This design was run with modified .lib files in place of the original ASAP7 PDK's. Gate delays, capacitances and power were changed (see the excerpt below), so these are not the results of the original ASAP7. The PDK's .lef, .gds and wire RC files are unchanged.

### src/rtl/atmospheric_light_inverse.sv
// Purpose: scaled reciprocal of atmospheric light, Ac_Inv = floor(OMEGA_Q16 / Ac) per channel, Q0.16.
// Latency: 48 cycles from accepted start to done (three 16-cycle restoring divisions, no bubbles).
// Backpressure: none; start is only honoured in IDLE, results held until the next done.
// Optional build macro AC_MIN_CLAMP_EN: clamp latched Ac to AC_MIN before dividing (div_zero tied low).

module atmospheric_light_inverse #(
    parameter logic [15:0] OMEGA_Q16 = 16'd61440,
    parameter logic [7:0]  AC_MIN    = 8'd16
) (
    input  logic        clk,
    input  logic        rst_n,
    input  logic        start,
    input  logic [7:0]  A_R,
    input  logic [7:0]  A_G,
    input  logic [7:0]  A_B,
    output logic        busy,
    output logic        done,
    output logic        div_zero,
    output logic [15:0] Ac_Inv_R,
    output logic [15:0] Ac_Inv_G,
    output logic [15:0] Ac_Inv_B
);

`ifdef AC_MIN_CLAMP_EN
    localparam bit CLAMP_EN = 1'b1;
`else
    localparam bit CLAMP_EN = 1'b0;
`endif

    typedef enum logic [1:0] {
        IDLE = 2'd0,
        DIV  = 2'd1,
        DONE = 2'd2
    } state_t;

    state_t      state_q, state_d;

    // Latched operands; the run never looks at A_* again after start.
    logic [7:0]  a_r_q, a_g_q, a_b_q;
    logic [1:0]  ch_q;
    logic [3:0]  bit_cnt_q;
    // Remainder is always below the 8-bit divisor, so its 9th bit only ever
    // exists transiently inside the trial value.
    logic [7:0]  rem_q;
    logic [15:0] quo_q;
    logic [15:0] sh_r_q, sh_g_q;
    logic        dz_acc_q;
    logic        div_zero_q;
    logic [15:0] inv_r_q, inv_g_q, inv_b_q;

    logic [7:0]  divisor;
    logic [8:0]  trial;
    logic        take_bit;
    logic [7:0]  rem_next;
    logic [15:0] quo_next;
    logic        div_is_zero;
    logic [15:0] chan_res;
    logic        last_bit;

    function automatic logic [7:0] clamp_ac(input logic [7:0] a);
        return (CLAMP_EN && (a < AC_MIN)) ? AC_MIN : a;
    endfunction

    // One restoring-division step for the channel currently selected.
    always_comb begin
        divisor = a_r_q;
        case (ch_q)
            2'd1:    divisor = a_g_q;
            2'd2:    divisor = a_b_q;
            default: divisor = a_r_q;
        endcase
        trial       = {rem_q, quo_q[15]};
        take_bit    = (trial >= {1'b0, divisor});
        // When the subtraction happens the result is < divisor, so 8 bits suffice.
        rem_next    = take_bit ? (trial[7:0] - divisor) : trial[7:0];
        quo_next    = {quo_q[14:0], take_bit};
        div_is_zero = !CLAMP_EN && (divisor == 8'd0);
        chan_res    = div_is_zero ? 16'hFFFF : quo_next;
        last_bit    = (bit_cnt_q == 4'd0);
    end

    // State register.
    always_ff @(posedge clk) begin
        if (!rst_n) begin
            state_q <= IDLE;
        end else begin
            state_q <= state_d;
        end
    end

    // Next-state: DIV runs until the last bit of the blue channel, DONE is a single cycle.
    always_comb begin
        state_d = state_q;
        case (state_q)
            IDLE:    if (start) state_d = DIV;
            DIV:     if (last_bit && (ch_q == 2'd2)) state_d = DONE;
            DONE:    state_d = IDLE;
            default: state_d = IDLE;
        endcase
    end

    // Datapath: operand latch, iterative divider, shadow registers and published results.
    always_ff @(posedge clk) begin
        if (!rst_n) begin
            a_r_q      <= 8'd0;
            a_g_q      <= 8'd0;
            a_b_q      <= 8'd0;
            ch_q       <= 2'd0;
            bit_cnt_q  <= 4'd0;
            rem_q      <= 8'd0;
            quo_q      <= 16'd0;
            sh_r_q     <= 16'd0;
            sh_g_q     <= 16'd0;
            dz_acc_q   <= 1'b0;
            div_zero_q <= 1'b0;
            inv_r_q    <= 16'd0;
            inv_g_q    <= 16'd0;
            inv_b_q    <= 16'd0;
        end else begin
            case (state_q)
                IDLE: begin
                    if (start) begin
                        a_r_q      <= clamp_ac(A_R);
                        a_g_q      <= clamp_ac(A_G);
                        a_b_q      <= clamp_ac(A_B);
                        ch_q       <= 2'd0;
                        bit_cnt_q  <= 4'd15;
                        rem_q      <= 8'd0;
                        quo_q      <= OMEGA_Q16;
                        dz_acc_q   <= 1'b0;
                        div_zero_q <= 1'b0;
                    end
                end
                DIV: begin
                    rem_q     <= rem_next;
                    quo_q     <= quo_next;
                    bit_cnt_q <= last_bit ? 4'd15 : (bit_cnt_q - 4'd1);
                    if (last_bit) begin
                        dz_acc_q <= dz_acc_q | div_is_zero;
                        rem_q    <= 8'd0;
                        quo_q    <= OMEGA_Q16;
                        ch_q     <= ch_q + 2'd1;
                        case (ch_q)
                            2'd0: sh_r_q <= chan_res;
                            2'd1: sh_g_q <= chan_res;
                            default: begin
                                // Blue finishes now: publish all three at once.
                                inv_r_q    <= sh_r_q;
                                inv_g_q    <= sh_g_q;
                                inv_b_q    <= chan_res;
                                div_zero_q <= dz_acc_q | div_is_zero;
                                ch_q       <= 2'd0;
                            end
                        endcase
                    end
                end
                default: ;
            endcase
        end
    end

    assign busy     = (state_q == DIV);
    assign done     = (state_q == DONE);
    assign div_zero = div_zero_q;
    assign Ac_Inv_R = inv_r_q;
    assign Ac_Inv_G = inv_g_q;
    assign Ac_Inv_B = inv_b_q;

endmodule

### config.mk
export PLATFORM = asap7
export DESIGN_NAME = atmospheric_light_inverse
export DESIGN_NICKNAME = d
export VERILOG_FILES = /design/src/rtl/atmospheric_light_inverse.sv
export SDC_FILE = /design/constraint.sdc
export NUM_CORES = 1
export LEC_CHECK = 0
export BC_NLDM_LIB_FILES = /design/modified/asap7sc7p5t_AO_RVT_FF_nldm_211120.lib /design/modified/asap7sc7p5t_INVBUF_RVT_FF_nldm_220122.lib /design/modified/asap7sc7p5t_OA_RVT_FF_nldm_211120.lib /design/modified/asap7sc7p5t_SIMPLE_RVT_FF_nldm_211120.lib /design/modified/asap7sc7p5t_SEQ_RVT_FF_nldm_220123.lib
export BUFFER_PORTS_ARGS = -buffer_cell BUFx2_ASAP7_75t_R
export CORE_ASPECT_RATIO = 0.8
export CORE_MARGIN = 1
export CORE_UTILIZATION = 65
export CORNER = BC
export CTS_BUF_LIST = BUFx8_ASAP7_75t_R
export CTS_CLUSTER_DIAMETER = 25
export DETAILED_ROUTE_END_ITERATION = 7
export GPL_ROUTABILITY_DRIVEN = 0
export PLACE_DENSITY = 0.89
export SYNTH_ARGS = -nofsm -noshare
export SYNTH_HDL_FRONTEND = slang
export SYNTH_SLANG_ARGS = --single-unit
### constraint.sdc
# times in ps, capacitances in fF
create_clock -name clk -period 1090 [get_ports clk]
set_input_delay 54.5 -clock clk [delete_from_list [all_inputs] [get_ports clk]]
set_output_delay 54.5 -clock clk [all_outputs]
set_load 0.5 [all_outputs]
### asap7_excerpts/config.mk
# Excerpt of asap7/config.mk
# A value set with ?= is a default, which the design's own settings replace.
export DONT_USE_CELLS          = *x1p*_ASAP7* *xp*_ASAP7*
export DONT_USE_CELLS          += SDF* ICG*
export IO_PLACER_H             ?= M4
export IO_PLACER_V             ?= M5
export MIN_ROUTING_LAYER       ?= M2
export MIN_CLK_ROUTING_LAYER   ?= M4
export MAX_ROUTING_LAYER       ?= M7
### asap7_excerpts/tech.lef
# Excerpt of asap7/lef/asap7_tech_1x_201209.lef
LAYER M2
  TYPE ROUTING ;
  DIRECTION HORIZONTAL ;
  WIDTH 0.018 ;
  PITCH 0.045 0.036 ;
END M2
LAYER M3
  TYPE ROUTING ;
  DIRECTION VERTICAL ;
  PITCH 0.036 ;
  WIDTH 0.018 ;
END M3
LAYER M4
  TYPE ROUTING ;
  DIRECTION HORIZONTAL ;
  PITCH 0.048 ;
  WIDTH 0.024 ;
END M4
LAYER M5
  TYPE ROUTING ;
  DIRECTION VERTICAL ;
  PITCH 0.048 ;
  WIDTH 0.024 ;
END M5
LAYER M6
  TYPE ROUTING ;
  DIRECTION HORIZONTAL ;
  PITCH 0.064 ;
  WIDTH 0.032 ;
END M6
LAYER M7
  TYPE ROUTING ;
  DIRECTION VERTICAL ;
  PITCH 0.064 ;
  WIDTH 0.032 ;
  TYPE ROUTING ;
  DIRECTION VERTICAL ;
END M7
# Excerpt of asap7/lef/asap7sc7p5t_28_R_1x_220121a.lef
SITE asap7sc7p5t
  CLASS CORE ;
  SIZE 0.054 BY 0.270 ;
END asap7sc7p5t
### asap7_excerpts/setRC.tcl
# Excerpt of asap7/setRC.tcl
# kohm/um and fF/um, for estimates until the routed wires are extracted.
set_layer_rc -layer M2 -resistance 4.62311E-02 -capacitance 1.84542E-01
set_layer_rc -layer M3 -resistance 3.63251E-02 -capacitance 1.53955E-01
set_layer_rc -layer M4 -resistance 2.03083E-02 -capacitance 1.89434E-01
set_layer_rc -layer M5 -resistance 1.93005E-02 -capacitance 1.71593E-01
set_layer_rc -layer M6 -resistance 1.18619E-02 -capacitance 1.76146E-01
set_layer_rc -layer M7 -resistance 1.25311E-02 -capacitance 1.47030E-01
set_wire_rc -signal -resistance 3.23151E-02 -capacitance 1.73323E-01
set_wire_rc -clock -resistance 5.13971E-02 -capacitance 1.44549E-01
### asap7_excerpts/modified/cells.lib
/* modified .lib (not the original values) */
/* An excerpt, not the whole library; the values are the modified ones that the flow read. It holds,
   for a selection of cell families, the type with the most total area after synthesis of the first
   run. Some cells of the worst setup path after synthesis of the first run are included. Delay
   tables are given for some arcs of that path, cut to the rows and columns near its slews and
   loads. Of an arc's conditions, only those that set its delay on the path are kept. Further tables
   are examples, with their first few index points only. Units and nominal conditions, the same in
   each file, are given once. Everything else is left out. */
/* /design/modified/asap7sc7p5t_AO_RVT_FF_nldm_211120.lib (modified) */
library (asap7sc7p5t_AO_RVT_FF_nldm_211120) {
  delay_model : table_lookup;
  capacitive_load_unit (1,ff);
  leakage_power_unit : "1pW";
  time_unit : "1ps";
  voltage_unit : "1V";
  nom_voltage : 0.77;
  lu_table_template (delay_template_7x7_x1) {
    variable_1 : input_net_transition;
    variable_2 : total_output_net_capacitance;
  }
  cell (AO21x1_ASAP7_75t_R) {
    area : 0.08748;
    leakage_power () {
      value : 175.512;
    }
    pin (Y) {
      direction : output;
      function : "(A1 * A2) + (B)";
      max_capacitance : 46.08;
      timing () {
        related_pin : "A1";
        timing_sense : positive_unate;
        timing_type : combinational;
        cell_rise (delay_template_7x7_x1) {
          index_1 ("5, 10");
          index_2 ("0.72, 1.44, 2.88");
          values ( \
            "12.6747, 15.0129, 19.201", \
            "13.5772, 15.9192, 20.1017" \
          );
        }
      }
    }
    pin (A1) {
      direction : input;
      capacitance : 0.626208;
    }
    pin (A2) {
      direction : input;
      capacitance : 0.640515;
    }
    pin (B) {
      direction : input;
      capacitance : 0.640808;
    }
  }
}
/* /design/modified/asap7sc7p5t_INVBUF_RVT_FF_nldm_220122.lib (modified) */
library (asap7sc7p5t_INVBUF_RVT_FF_nldm_211120) {
  lu_table_template (delay_template_7x7_x1) {
    variable_1 : input_net_transition;
    variable_2 : total_output_net_capacitance;
  }
  cell (BUFx2_ASAP7_75t_R) {
    area : 0.0729;
    leakage_power () {
      value : 187.004;
    }
    pin (Y) {
      direction : output;
      function : "A";
      max_capacitance : 92.16;
    }
    pin (A) {
      direction : input;
      capacitance : 0.842481;
    }
  }
  cell (BUFx3_ASAP7_75t_R) {
    area : 0.08748;
    pin (Y) {
      direction : output;
      function : "A";
      max_capacitance : 92.16;
      timing () {
        related_pin : "A";
        timing_sense : positive_unate;
        timing_type : combinational;
        cell_fall (delay_template_7x7_x1) {
          index_1 ("10, 20");
          index_2 ("2.88, 5.76");
          values ( \
            "20.9451, 24.6301", \
            "25.1346, 28.8266" \
          );
        }
      }
    }
    pin (A) {
      direction : input;
      capacitance : 1.01253;
    }
  }
  cell (INVx1_ASAP7_75t_R) {
    area : 0.04374;
    leakage_power () {
      value : 48.9243;
    }
    pin (Y) {
      direction : output;
      function : "!A";
      max_capacitance : 46.08;
      timing () {
        related_pin : "A";
        timing_sense : negative_unate;
        timing_type : combinational;
        cell_rise (delay_template_7x7_x1) {
          index_1 ("5, 10");
          index_2 ("0.72, 1.44");
          values ( \
            "7.20728, 9.94776", \
            "9.2583, 12.2814" \
          );
        }
      }
    }
    pin (A) {
      direction : input;
      capacitance : 0.806785;
    }
  }
}
/* /design/modified/asap7sc7p5t_OA_RVT_FF_nldm_211120.lib (modified) */
library (asap7sc7p5t_OA_RVT_FF_nldm_211120) {
  lu_table_template (delay_template_7x7_x1) {
    variable_1 : input_net_transition;
    variable_2 : total_output_net_capacitance;
  }
  power_lut_template (power_template_7x7_x1) {
    variable_1 : input_transition_time;
    variable_2 : total_output_net_capacitance;
  }
  cell (OA211x2_ASAP7_75t_R) {
    area : 0.11664;
    leakage_power () {
      value : 176.891;
    }
    pin (Y) {
      direction : output;
      function : "(A1 * B * C) + (A2 * B * C)";
      max_capacitance : 92.16;
      timing () {
        related_pin : "A2";
        timing_sense : positive_unate;
        timing_type : combinational;
        cell_fall (delay_template_7x7_x1) {
          index_1 ("20, 40");
          index_2 ("1.44, 2.88, 5.76");
          values ( \
            "40.7236, 44.9867, 51.8745", \
            "49.3498, 53.5782, 60.5017" \
          );
        }
      }
      internal_power () {
        related_pin : "C";
        when : "(!A1 * A2 * B)";
        rise_power (power_template_7x7_x1) {
          index_1 ("5, 10");
          index_2 ("1.44, 2.88");
          values ( \
            "0.249127, 0.25564", \
            "0.246817, 0.253109" \
          );
        }
      }
    }
    pin (A1) {
      direction : input;
      capacitance : 0.671046;
    }
    pin (A2) {
      direction : input;
      capacitance : 0.70732;
    }
    pin (B) {
      direction : input;
      capacitance : 0.541901;
    }
    pin (C) {
      direction : input;
      capacitance : 0.554604;
    }
  }
}
/* /design/modified/asap7sc7p5t_SIMPLE_RVT_FF_nldm_211120.lib (modified) */
library (asap7sc7p5t_SIMPLE_RVT_FF_nldm_250407) {
  lu_table_template (delay_template_7x7) {
    variable_1 : input_net_transition;
    variable_2 : total_output_net_capacitance;
  }
  power_lut_template (power_template_7x7) {
    variable_1 : input_transition_time;
    variable_2 : total_output_net_capacitance;
  }
  cell (AND2x2_ASAP7_75t_R) {
    area : 0.08748;
    cell_leakage_power : 139.826;
    leakage_power () {
      value : 139.826;
    }
    pin (Y) {
      direction : output;
      function : "(A * B)";
      max_capacitance : 92.16;
    }
    pin (A) {
      direction : input;
      capacitance : 0.684288;
    }
    pin (B) {
      direction : input;
      capacitance : 0.698183;
    }
  }
  cell (AND3x1_ASAP7_75t_R) {
    area : 0.08748;
    pin (Y) {
      direction : output;
      function : "(A * B * C)";
      max_capacitance : 46.08;
      timing () {
        related_pin : "C";
        timing_sense : positive_unate;
        timing_type : combinational;
        cell_fall (delay_template_7x7) {
          index_1 ("10, 20");
          index_2 ("0.72, 1.44");
          values ( \
            "16.5094, 18.9677", \
            "20.128, 22.627" \
          );
        }
      }
    }
    pin (A) {
      direction : input;
      capacitance : 0.79052;
    }
    pin (B) {
      direction : input;
      capacitance : 0.741061;
    }
    pin (C) {
      direction : input;
      capacitance : 0.780955;
    }
  }
  cell (FAx1_ASAP7_75t_R) {
    area : 0.20412;
    cell_leakage_power : 175.97;
    leakage_power () {
      value : 175.97;
    }
    pin (CON) {
      direction : output;
      function : "(!A * !B) + (!A * !CI) + (!B * !CI)";
      max_capacitance : 46.08;
      timing () {
        related_pin : "CI";
        timing_sense : negative_unate;
        timing_type : combinational;
        when : "(!A * B)";
        cell_rise (delay_template_7x7) {
          index_1 ("5, 10, 20");
          index_2 ("2.88, 5.76");
          values ( \
            "42.6272, 68.1664", \
            "45.2006, 70.8212", \
            "50.4539, 76.168" \
          );
        }
      }
    }
    pin (SN) {
      direction : output;
      function : "(A * B * !CI) + (A * !B * CI) + (!A * B * CI) + (!A * !B * !CI)";
      max_capacitance : 46.08;
    }
    pin (A) {
      direction : input;
      capacitance : 2.79929;
    }
    pin (B) {
      direction : input;
      capacitance : 3.07151;
    }
    pin (CI) {
      direction : input;
      capacitance : 2.26227;
    }
  }
  cell (NAND2x1_ASAP7_75t_R) {
    area : 0.08748;
    cell_leakage_power : 105.153;
    leakage_power () {
      value : 105.153;
    }
    pin (Y) {
      direction : output;
      function : "(!A) + (!B)";
      max_capacitance : 46.08;
      timing () {
        related_pin : "A";
        timing_sense : negative_unate;
        timing_type : combinational;
        cell_rise (delay_template_7x7) {
          index_1 ("5, 10");
          index_2 ("0.72, 1.44");
          values ( \
            "10.7018, 13.4649", \
            "12.9637, 15.7433" \
          );
        }
      }
      internal_power () {
        related_pin : "B";
        rise_power (power_template_7x7) {
          index_1 ("5, 10, 20");
          index_2 ("0.72, 1.44, 2.88");
          values ( \
            "0.261582, 0.285994, 0.30833", \
            "0.238578, 0.259758, 0.284393", \
            "0.230446, 0.243116, 0.260114" \
          );
        }
      }
    }
    pin (A) {
      direction : input;
      capacitance : 1.13293;
    }
    pin (B) {
      direction : input;
      capacitance : 1.13458;
    }
  }
  cell (NOR2x1_ASAP7_75t_R) {
    area : 0.08748;
    cell_leakage_power : 58.7173;
    leakage_power () {
      value : 58.7173;
    }
    pin (Y) {
      direction : output;
      function : "(!A * !B)";
      max_capacitance : 46.08;
      timing () {
        related_pin : "A";
        timing_sense : negative_unate;
        timing_type : combinational;
        cell_rise (delay_template_7x7) {
          index_1 ("5, 10");
          index_2 ("0.72, 1.44");
          values ( \
            "10.1594, 12.9879", \
            "11.9842, 14.903" \
          );
        }
      }
    }
    pin (A) {
      direction : input;
      capacitance : 1.38359;
    }
    pin (B) {
      direction : input;
      capacitance : 1.40232;
    }
  }
  cell (OR3x1_ASAP7_75t_R) {
    area : 0.08748;
    cell_leakage_power : 88.8242;
    leakage_power () {
      value : 88.8242;
    }
    pin (Y) {
      direction : output;
      function : "(A) + (B) + (C)";
      max_capacitance : 46.08;
      timing () {
        related_pin : "B";
        timing_sense : positive_unate;
        timing_type : combinational;
        cell_fall (delay_template_7x7) {
          index_1 ("5, 10");
          index_2 ("0.72, 1.44, 2.88");
          values ( \
            "22.0994, 25.0486, 29.9457", \
            "23.316, 26.2575, 31.1486" \
          );
        }
      }
    }
    pin (A) {
      direction : input;
      capacitance : 0.738675;
    }
    pin (B) {
      direction : input;
      capacitance : 0.692901;
    }
    pin (C) {
      direction : input;
      capacitance : 0.730283;
    }
  }
  cell (XOR2x2_ASAP7_75t_R) {
    area : 0.16038;
    cell_leakage_power : 190.841;
    leakage_power () {
      value : 190.841;
    }
    pin (Y) {
      direction : output;
      function : "(A * !B) + (!A * B)";
      max_capacitance : 92.16;
      timing () {
        related_pin : "A";
        timing_sense : non_unate;
        timing_type : combinational;
        cell_fall (delay_template_7x7) {
          index_1 ("20, 40, 80");
          index_2 ("1.44, 2.88, 5.76");
          values ( \
            "42.7167, 47.3792, 55.0819", \
            "52.5268, 57.3331, 65.162", \
            "66.4032, 71.415, 79.4785" \
          );
        }
      }
    }
    pin (A) {
      direction : input;
      capacitance : 1.46386;
    }
    pin (B) {
      direction : input;
      capacitance : 1.59016;
    }
  }
}
/* /design/modified/asap7sc7p5t_SEQ_RVT_FF_nldm_220123.lib (modified) */
library (asap7sc7p5t_SEQ_RVT_FF_nldm_220123) {
  lu_table_template (delay_template_7x7) {
    variable_1 : input_net_transition;
    variable_2 : total_output_net_capacitance;
  }
  power_lut_template (passive_power_template_7x1) {
    variable_1 : input_transition_time;
  }
  cell (DFFHQNx1_ASAP7_75t_R) {
    area : 0.2916;
    leakage_power () {
      value : 203.442;
    }
    pin (QN) {
      direction : output;
      function : "IQN";
      max_capacitance : 46.08;
      timing () {
        related_pin : "CLK";
        timing_sense : non_unate;
        timing_type : rising_edge;
        cell_rise (delay_template_7x7) {
          index_1 ("5, 10");
          index_2 ("2.88, 5.76, 11.52, 23.04");
          values ( \
            "46.3609, 56.298, 73.6925, 106.835", \
            "48.0387, 57.9981, 75.407, 108.537" \
          );
        }
      }
    }
    pin (CLK) {
      direction : input;
      capacitance : 0.636852;
      internal_power () {
        when : "(!D * !QN)";
        fall_power (passive_power_template_7x1) {
          index_1 ("5, 10, 20");
          values ( \
            "0.773734, 0.767489, 0.76193" \
          );
        }
      }
    }
    pin (D) {
      direction : input;
      capacitance : 0.758047;
    }
    ff (IQN,IQNN) {
      clocked_on : "CLK";
      next_state : "!D";
    }
  }
}
Results with the modified .lib:
# After elaboration in Yosys (flattened, before gate mapping)
# Cells that the tools add are included.
# Widths: inputs -> output; s select.
dict set report totals {
  wordCells 69
  output_inout_bits 51
  inputBits 27
  reg_bits 138
}
dict set report op_classes {
  add_sub_neg 3
  n_bitwise 2
  eq_ne 8
  order_cmp 1
  n_reduce_logical 15
  n_mux 25
}
# operator count
set op_table {}
lappend op_table {{$mux 16} 3}
lappend op_table {{$pmux 16 s2} 1}
lappend op_table {{$pmux 8 s2} 2}
lappend op_table {{$mux 8} 3}
lappend op_table {{$reduce_and 3->1} 4}
lappend op_table {{$mux 2} 5}
lappend op_table {{$ge 9x8->1} 1}
lappend op_table {{$logic_not 8->1} 1}
lappend op_table {{$mux 4} 2}
lappend op_table {{$pmux 2 s2} 2}
lappend op_table {{$pmux 4 s2} 1}
lappend op_table {{$sub 8x8->8} 1}
lappend op_table {{$reduce_and 2->1} 3}
lappend op_table {{$eq 2x1->1 const B} 2}
lappend op_table {{$eq 2x2->1 const B} 2}
lappend op_table {{$logic_not 2->1} 2}
lappend op_table {{$logic_not 4->1} 1}
lappend op_table {{$mux 1} 4}
lappend op_table {{$ne 2x1->1 const B} 2}
lappend op_table {{$ne 2x2->1 const B} 2}
lappend op_table {{$pmux 1 s2} 2}
lappend op_table {{$reduce_and 4->1} 1}
lappend op_table {{$sub 4x1->4 const B} 1}
lappend op_table {{$add 2x1->2 const B} 1}
lappend op_table {{5 further kinds} 5}

# Depth between registers and ports, before layout
# Gate-level depths: netlist of the first run.
dict set report logic_depth {
  depth_word 7
  ltp_mapped 12
  mapped_depth_nobuf 11
}

# Least setup slack after synthesis of the first run
# OpenSTA, ideal clock, no wires.
dict set report synth_path {
  path_kind {register -> register}
  from {register ch_q[1]}
  to {register rem_q[6]}
  t_required_ps 1078.0
  path_stages_with_launch 12
  setup_ps 12.0
  slack_ps 589.5
  synth_period_minus_slack_ps 500.5
  arrival_ps 488.6
  path_cell_list {DFFHQNx1 -> XOR2x2 -> OA211x2 -> BUFx3 -> OA33x2 -> AND2x2 -> FAx1 -> MAJx2 -> MAJx2 -> XNOR2x2 -> AND3x1 -> OR3x1}
}
dict set report synth_via {
  elab_chain_len 6
}
# item line_no
set synth_lines {}
lappend synth_lines {{start: declaration} 40} ;# logic [1:0] ch_q;
lappend synth_lines {{start signal: assignment} 142} ;# ch_q <= ch_q + 2'd1;
lappend synth_lines {{$eq 2x2->1 / $eq 2x1->1 (equally long branches)} 67} ;# case (ch_q)
lappend synth_lines {{$pmux 8 s2 (*)} 67}
lappend synth_lines {{$sub 8x8->8 / $ge 9x8->1 (equally long branches)} {75, 73}}
lappend synth_lines {{$mux 8 (*)} 75} ;# rem_next = take_bit ? (trial[7:0] - divisor) : trial[7:0];
lappend synth_lines {{$mux 8 (*)} 138} ;# if (last_bit) begin
lappend synth_lines {{$pmux 8 s2 (*)} 120} ;# case (state_q)
lappend synth_lines {{end signal: assignment} 135} ;# rem_q <= rem_next;
lappend synth_lines {{end: declaration} 44} ;# logic [7:0] rem_q;
# Every way passes the cells marked *; elsewhere a longest branch is shown, timed or not.
# A chain may end at the register's enable or synchronous reset.

# Worst setup path after layout of the first run
dict set report layout_path {
  from {register ch_q[1]}
  to {register inv_b_q[15] (netlist: Ac_Inv_B[15])}
}
dict set report layout_via {
  elab_chain_len 4
}
# item line_no
set layout_lines {}
lappend layout_lines {{$eq 2x2->1 (tied with other cells)} 67}
lappend layout_lines {{$pmux 8 s2 / $reduce_or 2->1 (equally long branches)} n/a}
lappend layout_lines {{$logic_not 8->1 / $not 1->1 (equally long branches)} n/a}
lappend layout_lines {{$mux 16 / $reduce_and 3->1 (equally long branches)} n/a}
lappend layout_lines {{end signal: assignment} 150} ;# inv_b_q <= chan_res;
lappend layout_lines {{end: declaration} 49} ;# logic [15:0] inv_r_q, inv_g_q, inv_b_q;
# Several ways; a longest one is shown, not always the timed one.

# The excerpt's cells in the synthesized netlist of the first run
# cell count area_um2
set synth_cell_usage {}
lappend synth_cell_usage {DFFHQNx1 138 40.241}
lappend synth_cell_usage {OA211x2 109 12.714}
lappend synth_cell_usage {NAND2x1 105 9.185}
lappend synth_cell_usage {INVx1 74 3.237}
lappend synth_cell_usage {BUFx2 42 3.062}
lappend synth_cell_usage {AO21x1 32 2.799}
lappend synth_cell_usage {AND2x2 27 2.362}
lappend synth_cell_usage {AND3x1 20 1.750}
lappend synth_cell_usage {OR3x1 13 1.137}
lappend synth_cell_usage {NOR2x1 12 1.050}
lappend synth_cell_usage {XOR2x2 6 0.962}
lappend synth_cell_usage {BUFx3 5 0.437}
lappend synth_cell_usage {FAx1 2 0.408}
lappend synth_cell_usage {{other types (24)} 89 11.693}
lappend synth_cell_usage {{all cells} 674 91.038}

# Worst setup path after synthesis of the first run, arc by arc
# OpenSTA, ideal clock, no wires.
dict set report synth_launch {
  path_kind {register -> register}
  launch_clock_arrival_ps 0.0
}
# cell arc edge_in_out in_slew_ps load_cap_fF arc_delay_ps
set synth_path_arcs {}
lappend synth_path_arcs {DFFHQNx1 {CLK to QN} {rise to rise} 0.0 6.06 55.5}
lappend synth_path_arcs {XOR2x2 {A to Y} {rise to fall} 47.6 5.55 67.3}
lappend synth_path_arcs {OA211x2 {A2 to Y} {fall to fall} 35.0 1.01 45.9}
lappend synth_path_arcs {BUFx3 {A to Y} {fall to fall} 15.6 5.44 26.6}
lappend synth_path_arcs {OA33x2 {B2 to Y} {fall to fall} 16.9 1.17 42.2}
lappend synth_path_arcs {AND2x2 {B to Y} {fall to fall} 17.6 2.26 24.3}
lappend synth_path_arcs {FAx1 {CI to CON} {fall to rise} 11.7 3.05 47.6}
lappend synth_path_arcs {MAJx2 {B to Y} {rise to rise} 89.2 1.47 57.4}
lappend synth_path_arcs {MAJx2 {C to Y} {rise to rise} 18.4 1.49 34.1}
lappend synth_path_arcs {XNOR2x2 {B to Y} {rise to fall} 16.7 0.77 47.0}
lappend synth_path_arcs {AND3x1 {C to Y} {fall to fall} 12.7 0.69 17.4}
lappend synth_path_arcs {OR3x1 {B to Y} {fall to fall} 8.9 0.76 23.2}
dict set report synth_capture {
  arrival_ps 488.6
  t_required_ps 1078.0
  slack_ps 589.5
}

Results with the modified .lib:
==> run metrics, run 1 <==
DRT Pass-1 Iters 4; Tcrit/Tclk final 59.6%; share of cells above drive strength 1 39.4%; Setup Crit Path Kind reg2reg; TritonCTS clock tree built; Antenna Nets Post-Route 0; Avg WL per Cell 2.06 µm; yosys warns 1; boundary pin count 78; RSZ-0062 raised after global routing no; FF+latch area 40.2 µm²; CP startpoint kind flop; hold_buf cts 0; DP Area 94.9 µm²; vias per cell 7.70; DR vias 6230; ANT cells 0; P per Cell Area 5660 nW/µm²; max incr delay on CP roughly 130 ps; CP Capture Type flop; worst vdd ir 0.00227 V; commonest cells after routing, fill and taps aside DFFHQNx1 (138), OA211x2 (109), NAND2x1 (105); total power draw roughly 560 µW; Clock Power Share 37.9%; DRT Wirelength 1670 µm; PortBufs 77; post-CTS sizing 0; Hold Violations, Final 0; multi-input logic area 43.3 µm²; ys async rst share 0%; critical path, cell by cell INVx1, OA211x2, AO21x1, OR4x1, OR4x1, NAND2x1, OA211x2; Post-synth top flop DFFHQNx1; fin area 99.1 µm²; pin count of the biggest net entering global routing 65; Synth Area per Inst approximately 0.14 µm²; number of synthesized register bits 138; Final Max Slew Viols 0; Root Driver BUFx8; number of fill cells between 600 and 700; Yosys top cell by area DFFHQNx1; Die Y around 13 µm; DRT iter0 DRCs 191; gr ovfl total 0; P_sw 155 µW; slowest CP cell INVx1; M2 wire length roughly 650 µm; cell area after technology mapping 91.0 µm²; maxcap violations 0; synth-to-layout area growth 8.86%; M4 Wirelength 211 µm; WL M3 759 µm; starting density of the core 67.3%; hold path cells 2; Core Area 135 µm²; # rows 38; DRC viols 0; Worst-Skew Late Latency 77 ps; Die X roughly 15 µm; LEAKAGE 0.103 µW; CP Max Fanout 31; Setup Skew 9.04 ps; clk slew on worst S/H paths 18 ps; max frequency 1.54 GHz; vias in the first global route 5622; most common cell after layout, fill and taps aside DFFHQNx1; clk buf depth 2; Sequential Power Share about two fifths; # nets final 750; Synth cell types 37; Worst Path Required 1148 ps; Hold Path Class in2reg; Clock Sinks 138; status finished clean; synth top area cells DFFHQNx1 (44%), OA211x2 (14%), NAND2x1 (10%); Total Routing Usage GR a little over a tenth; H-tree Lvls 4; Final setup viols 0; Synth top area share between 40% and 50%; switching share of power 27.6%; Mapped Cells 674; WP data arrival ~710 ps; setup TNS 0 ps; first-pass GRT wire length ~2700 µm; Tmin final 649 ps; Comb power frac a little over a fifth; full die area 192 µm²; worst reg2reg path depth 7; Seq/Total Area, Yosys 44.2%; Post-CTS Setup Inserts 0; Worst slew margin 18.8%; syn nets approximately 700; TritonCTS Buffers 17; P_int roughly 410 µW; slew of the pin with the lowest slew margin 260 ps; hpwl dp between 1000 and 1500 µm
-- path summary, 6_finish.rpt --
kind | start | endpoint | slack (ps)
max | ch_q[1] | Ac_Inv_B[15] | 441
min reg2reg | quo_q[15] | quo_q[15] | 48
max reg2reg | ch_q[1] | Ac_Inv_B[15] | 441
min | A_R[1] | a_r_q[1] | 14
-- logic make-up (layout without fill, tap and decap cells) --
logic type | after synthesis | count (layout) | share of synthesized area [%]
compound gates | 182 | 182 | 23.3
xor+xnor | 10 | 10 | 1.76
fa+ha+maj | 5 | 5 | 0.881
buf+inv | 128 | 187 | 8.30
flops | 138 | 138 | 44.2
simple gates | 211 | 211 | 21.6
-- critical path: cells and delay by family (launching register included) --
kind | cells | cell delay, ps
buf+inv | 1 | 128
compound gates | 3 | 195
simple gates | 3 | 215
flops | 1 | 86
-- flip-flops by register name (all words and copies together) (netlist names), 2 cells and up --
signal	flops
Ac_Inv_B	16
Ac_Inv_G	16
Ac_Inv_R	16
quo_q	16
sh_g_q	16
sh_r_q	16
a_b_q	8
a_g_q	8
a_r_q	8
rem_q	8
bit_cnt_q	4
ch_q	2
state_q	2
-- routing by layer --
layer / GRT usage (%) / share of wire [%]
M7: 0 / 0
M6: 0 / 0
M5: 3.26 / 2.9
M4: 3.94 / 13
M3: 19.6 / 46
M2: 26.8 / 39
-- power groups by stage --
stage                     Clock (µW)  Sequential [µW]  Combinational, µW
after floorplan                    0              232                117
after global placement             0              234                118
after detailed placement           0              234                119
after CTS                        213              227                120
after global routing             219              227                124
final                            213              227                121
-- Yosys cell counts, types with 2 or more instances --
cell      count
AND2x2       27
AND3x1       20
AND4x1        4
AO21x1       32
AO221x1       2
AO31x2        2
AO32x1        6
AOI21x1       4
AOI221x1      2
BUFx2        42
BUFx3         5
BUFx4f        2
DFFHQNx1    138
FAx1          2
INVx1        74
INVx2         3
MAJx2         3
NAND2x1     105
NAND2x2      12
NAND3x1       3
NOR2x1       12
OA211x2     109
OA21x2        6
OAI21x1       3
OAI22x1      13
OR2x2         5
OR3x1        13
OR3x2         2
OR4x1         7
XNOR2x2       4
XOR2x2        6
-- cell type report --
type	instances	area share, %
inverter	77	3.44
clock buffer	20	3.53
tap	76	2.24
sequential	138	40.6
timing repair buffer	79	5.86
multi-input combinational	408	43.7
clock inverter	11	0.677
-- stage by stage --
step / hold WS [ps] / utilization (%) / cells / setup WS, ps
final: 13.8 / 73.3 / 809 / 441
after global routing: 9.71 / 73.3 / 809 / 422
after CTS: 13.6 / 73.3 / 809 / 440
after detailed placement: 48.1 / 70.2 / 778 / 444
after global placement: 47.8 / 70.2 / 778 / 456
after floorplan: 45.6 / - / 674 / 589
No activity file was read; power rests on OpenSTA's default activity.
==> run 2: changes to the inputs <==
- ABC_AREA: not set -> 1
- CORE_UTILIZATION: 65 -> 61
- PLACE_DENSITY: 0.89 -> 0.84
- clock period: 1090 -> 600 ps (I/O delays scaled with it)
Results with the modified .lib:
==> run 2 against run 1 <==
Effect of this change: worst setup slack lost 270 ps; final area rose by 6.2%; sequential power increased by 80%; area after synthesis is 1.3% higher; via count up 3.7%; non-clock buffer count increased by 51.
==> run metrics, run 2 <==
Worst-Skew Late Latency between 70 and 80 ps; top-count cell post-synth DFFHQNx1; starting density of the core 62.3%; number of fill cells between 700 and 800; number of synthesized register bits 138; DRT Wirelength 1760 µm; synth-to-layout area growth 14.1%; commonest cells in the netlist DFFHQNx1 (138), INVx1 (124), AOI21x1 (113); WP data arrival 486 ps; hold_buf cts 48; gr ovfl total 0; Die Y between 10 and 15 µm; Seq/Total Area, Yosys 43.6%; most common cell after layout, fill and taps aside DFFHQNx1; DRT Pass-1 Iters 4; Die X 15.7 µm; Avg WL per Cell 1.92 µm; share of cells above drive strength 1 33.1%; Yosys top cell by area DFFHQNx1; Total Routing Usage GR 11.0%; synth top area cells DFFHQNx1 (44%), AOI21x1 (14%), AO21x1 (9.6%); vias per cell 7.06; P per Cell Area 10200 nW/µm²; Min Hold Slack approximately 11 ps; ys async rst share 0%; Final Max Slew Viols 0; Worst path most repeated cell INVx1; Antenna Nets Post-Route 0; # rows 40; CP Capture Type flop; Root Driver BUFx8; CP startpoint kind flop; worst vdd ir 0.00425 V; status finished clean; hpwl dp roughly 1200 µm; yosys warns 1; Worst slew margin 18.1%; Core Area approximately 150 µm²; max incr delay on CP around 91 ps; Clock Sinks 138; LEAKAGE approximately 0.11 µW; DR vias ~6500; full die area 205 µm²; Hold Path Class in2reg; Synth top area share approximately 44%; vias in the first global route 6094; Synth cell types 34; maxcap violations 0; max frequency 2.34 GHz; FF+latch area 40.2 µm²; ANT cells 0; Post-synth top flop DFFHQNx1; boundary pin count 78; Tmin final approximately 430 ps; RSZ-0062 raised after global routing no; slowest CP cell INVx1; # nets final 851; DRT iter0 DRCs between 100 and 150; Setup Skew 6.84 ps; TritonCTS clock tree built; cell area after technology mapping 92.2 µm²; clk buf depth 2; first-pass GRT wire length 2900 µm; Synth Area per Inst 0.129 µm²; Post-CTS Setup Inserts 0; Final setup viols 0; Mapped Cells 716; Tcrit/Tclk final a little over 70%; Worst Path Required 660 ps; syn nets 745; H-tree Lvls 4; CP Max Fanout 23; multi-input logic area 42.9 µm²; setup TNS 0 ps; clk slew on worst S/H paths 19 ps; pin count of the biggest net entering global routing 49; critical path, cell by cell INVx1, NOR2x1, AND3x1, AND2x2, INVx1, AO21x1, AOI21x1; Hold Violations, Final 0; commonest cells after routing, fill and taps aside DFFHQNx1 (138), BUFx2 (125), INVx1 (123); slew of the pin with the lowest slew margin 262 ps; post-CTS sizing 0; Setup Crit Path Kind reg2reg; TritonCTS Buffers 17; PortBufs 77; DRC viols 0
[run 2: cells by family (layout without fill, tap and decap cells)]
kind of cell / count (synthesis) / after routing / synth area share [%]
AO/OA/AOI/OAI: 304 / 304 / 35.1
XOR/XNOR: 4 / 4 / 0.696
adder cells (fa/ha/maj): 2 / 2 / 0.443
buffers and inverters: 173 / 292 / 9.83
flip-flops: 138 / 138 / 43.6
AND/OR/NAND/NOR: 95 / 95 / 10.3
[run 2: routing by layer]
| metal | wire length (µm) | part of all wire, % | track usage (%) |
|---|---|---|---|
| M2 | 683 | 39 | 25.4 |
| M3 | 826 | 47 | 20.7 |
| M4 | 192 | 11 | 4.69 |
| M5 | 57 | 3.2 | 3.14 |
| M6 | 0 | 0 | 0 |
| M7 | 0 | 0 | 0 |
[run 2: where the power goes]
part | leakage [µW] | switching [µW] | internal, µW | total (µW)
Clock | 0.00715 | 166 | 225 | 391
Combinational | 0.0695 | 148 | 127 | 275
Sequential | 0.0305 | 13.1 | 395 | 408
[run 2: through the flow]
stage	instance area, µm²	util, %	cells	setup WS [ps]	total power (µW)
final	105	71.0	915	173	1070
after floorplan	92.2	-	716	225	668
after global routing	105	71.0	915	162	1100
after CTS	105	71.0	915	177	1070
after detailed placement	97.5	65.8	835	187	685
after global placement	97.5	65.8	835	193	681
[run 2: critical path: cells and delay by family, from the launching register on]
family / cells / cell delay [ps]
DFF: 1 / 54
and+or+nand+nor: 3 / 183
AOI/OAI and AO/OA: 2 / 49
buffers and inverters: 2 / 108
[run 2: area by class of cell]
class	count	area share, %
clock buffer	19	3.16
clock inverter	13	0.887
inverter	130	5.60
multi-input combinational	405	40.8
sequential	138	38.2
tap	80	2.22
timing repair buffer	130	9.08
[run 2: path summary, 6_finish.rpt]
check	from	endpoint	slack (ps)	cells after the start
max	state_q[1]	sh_r_q[3]	173	7
min	start	bit_cnt_q[3]	11	4
max reg2reg	state_q[1]	sh_r_q[3]	173	7
min reg2reg	Ac_Inv_R[12]	Ac_Inv_R[12]	40	1
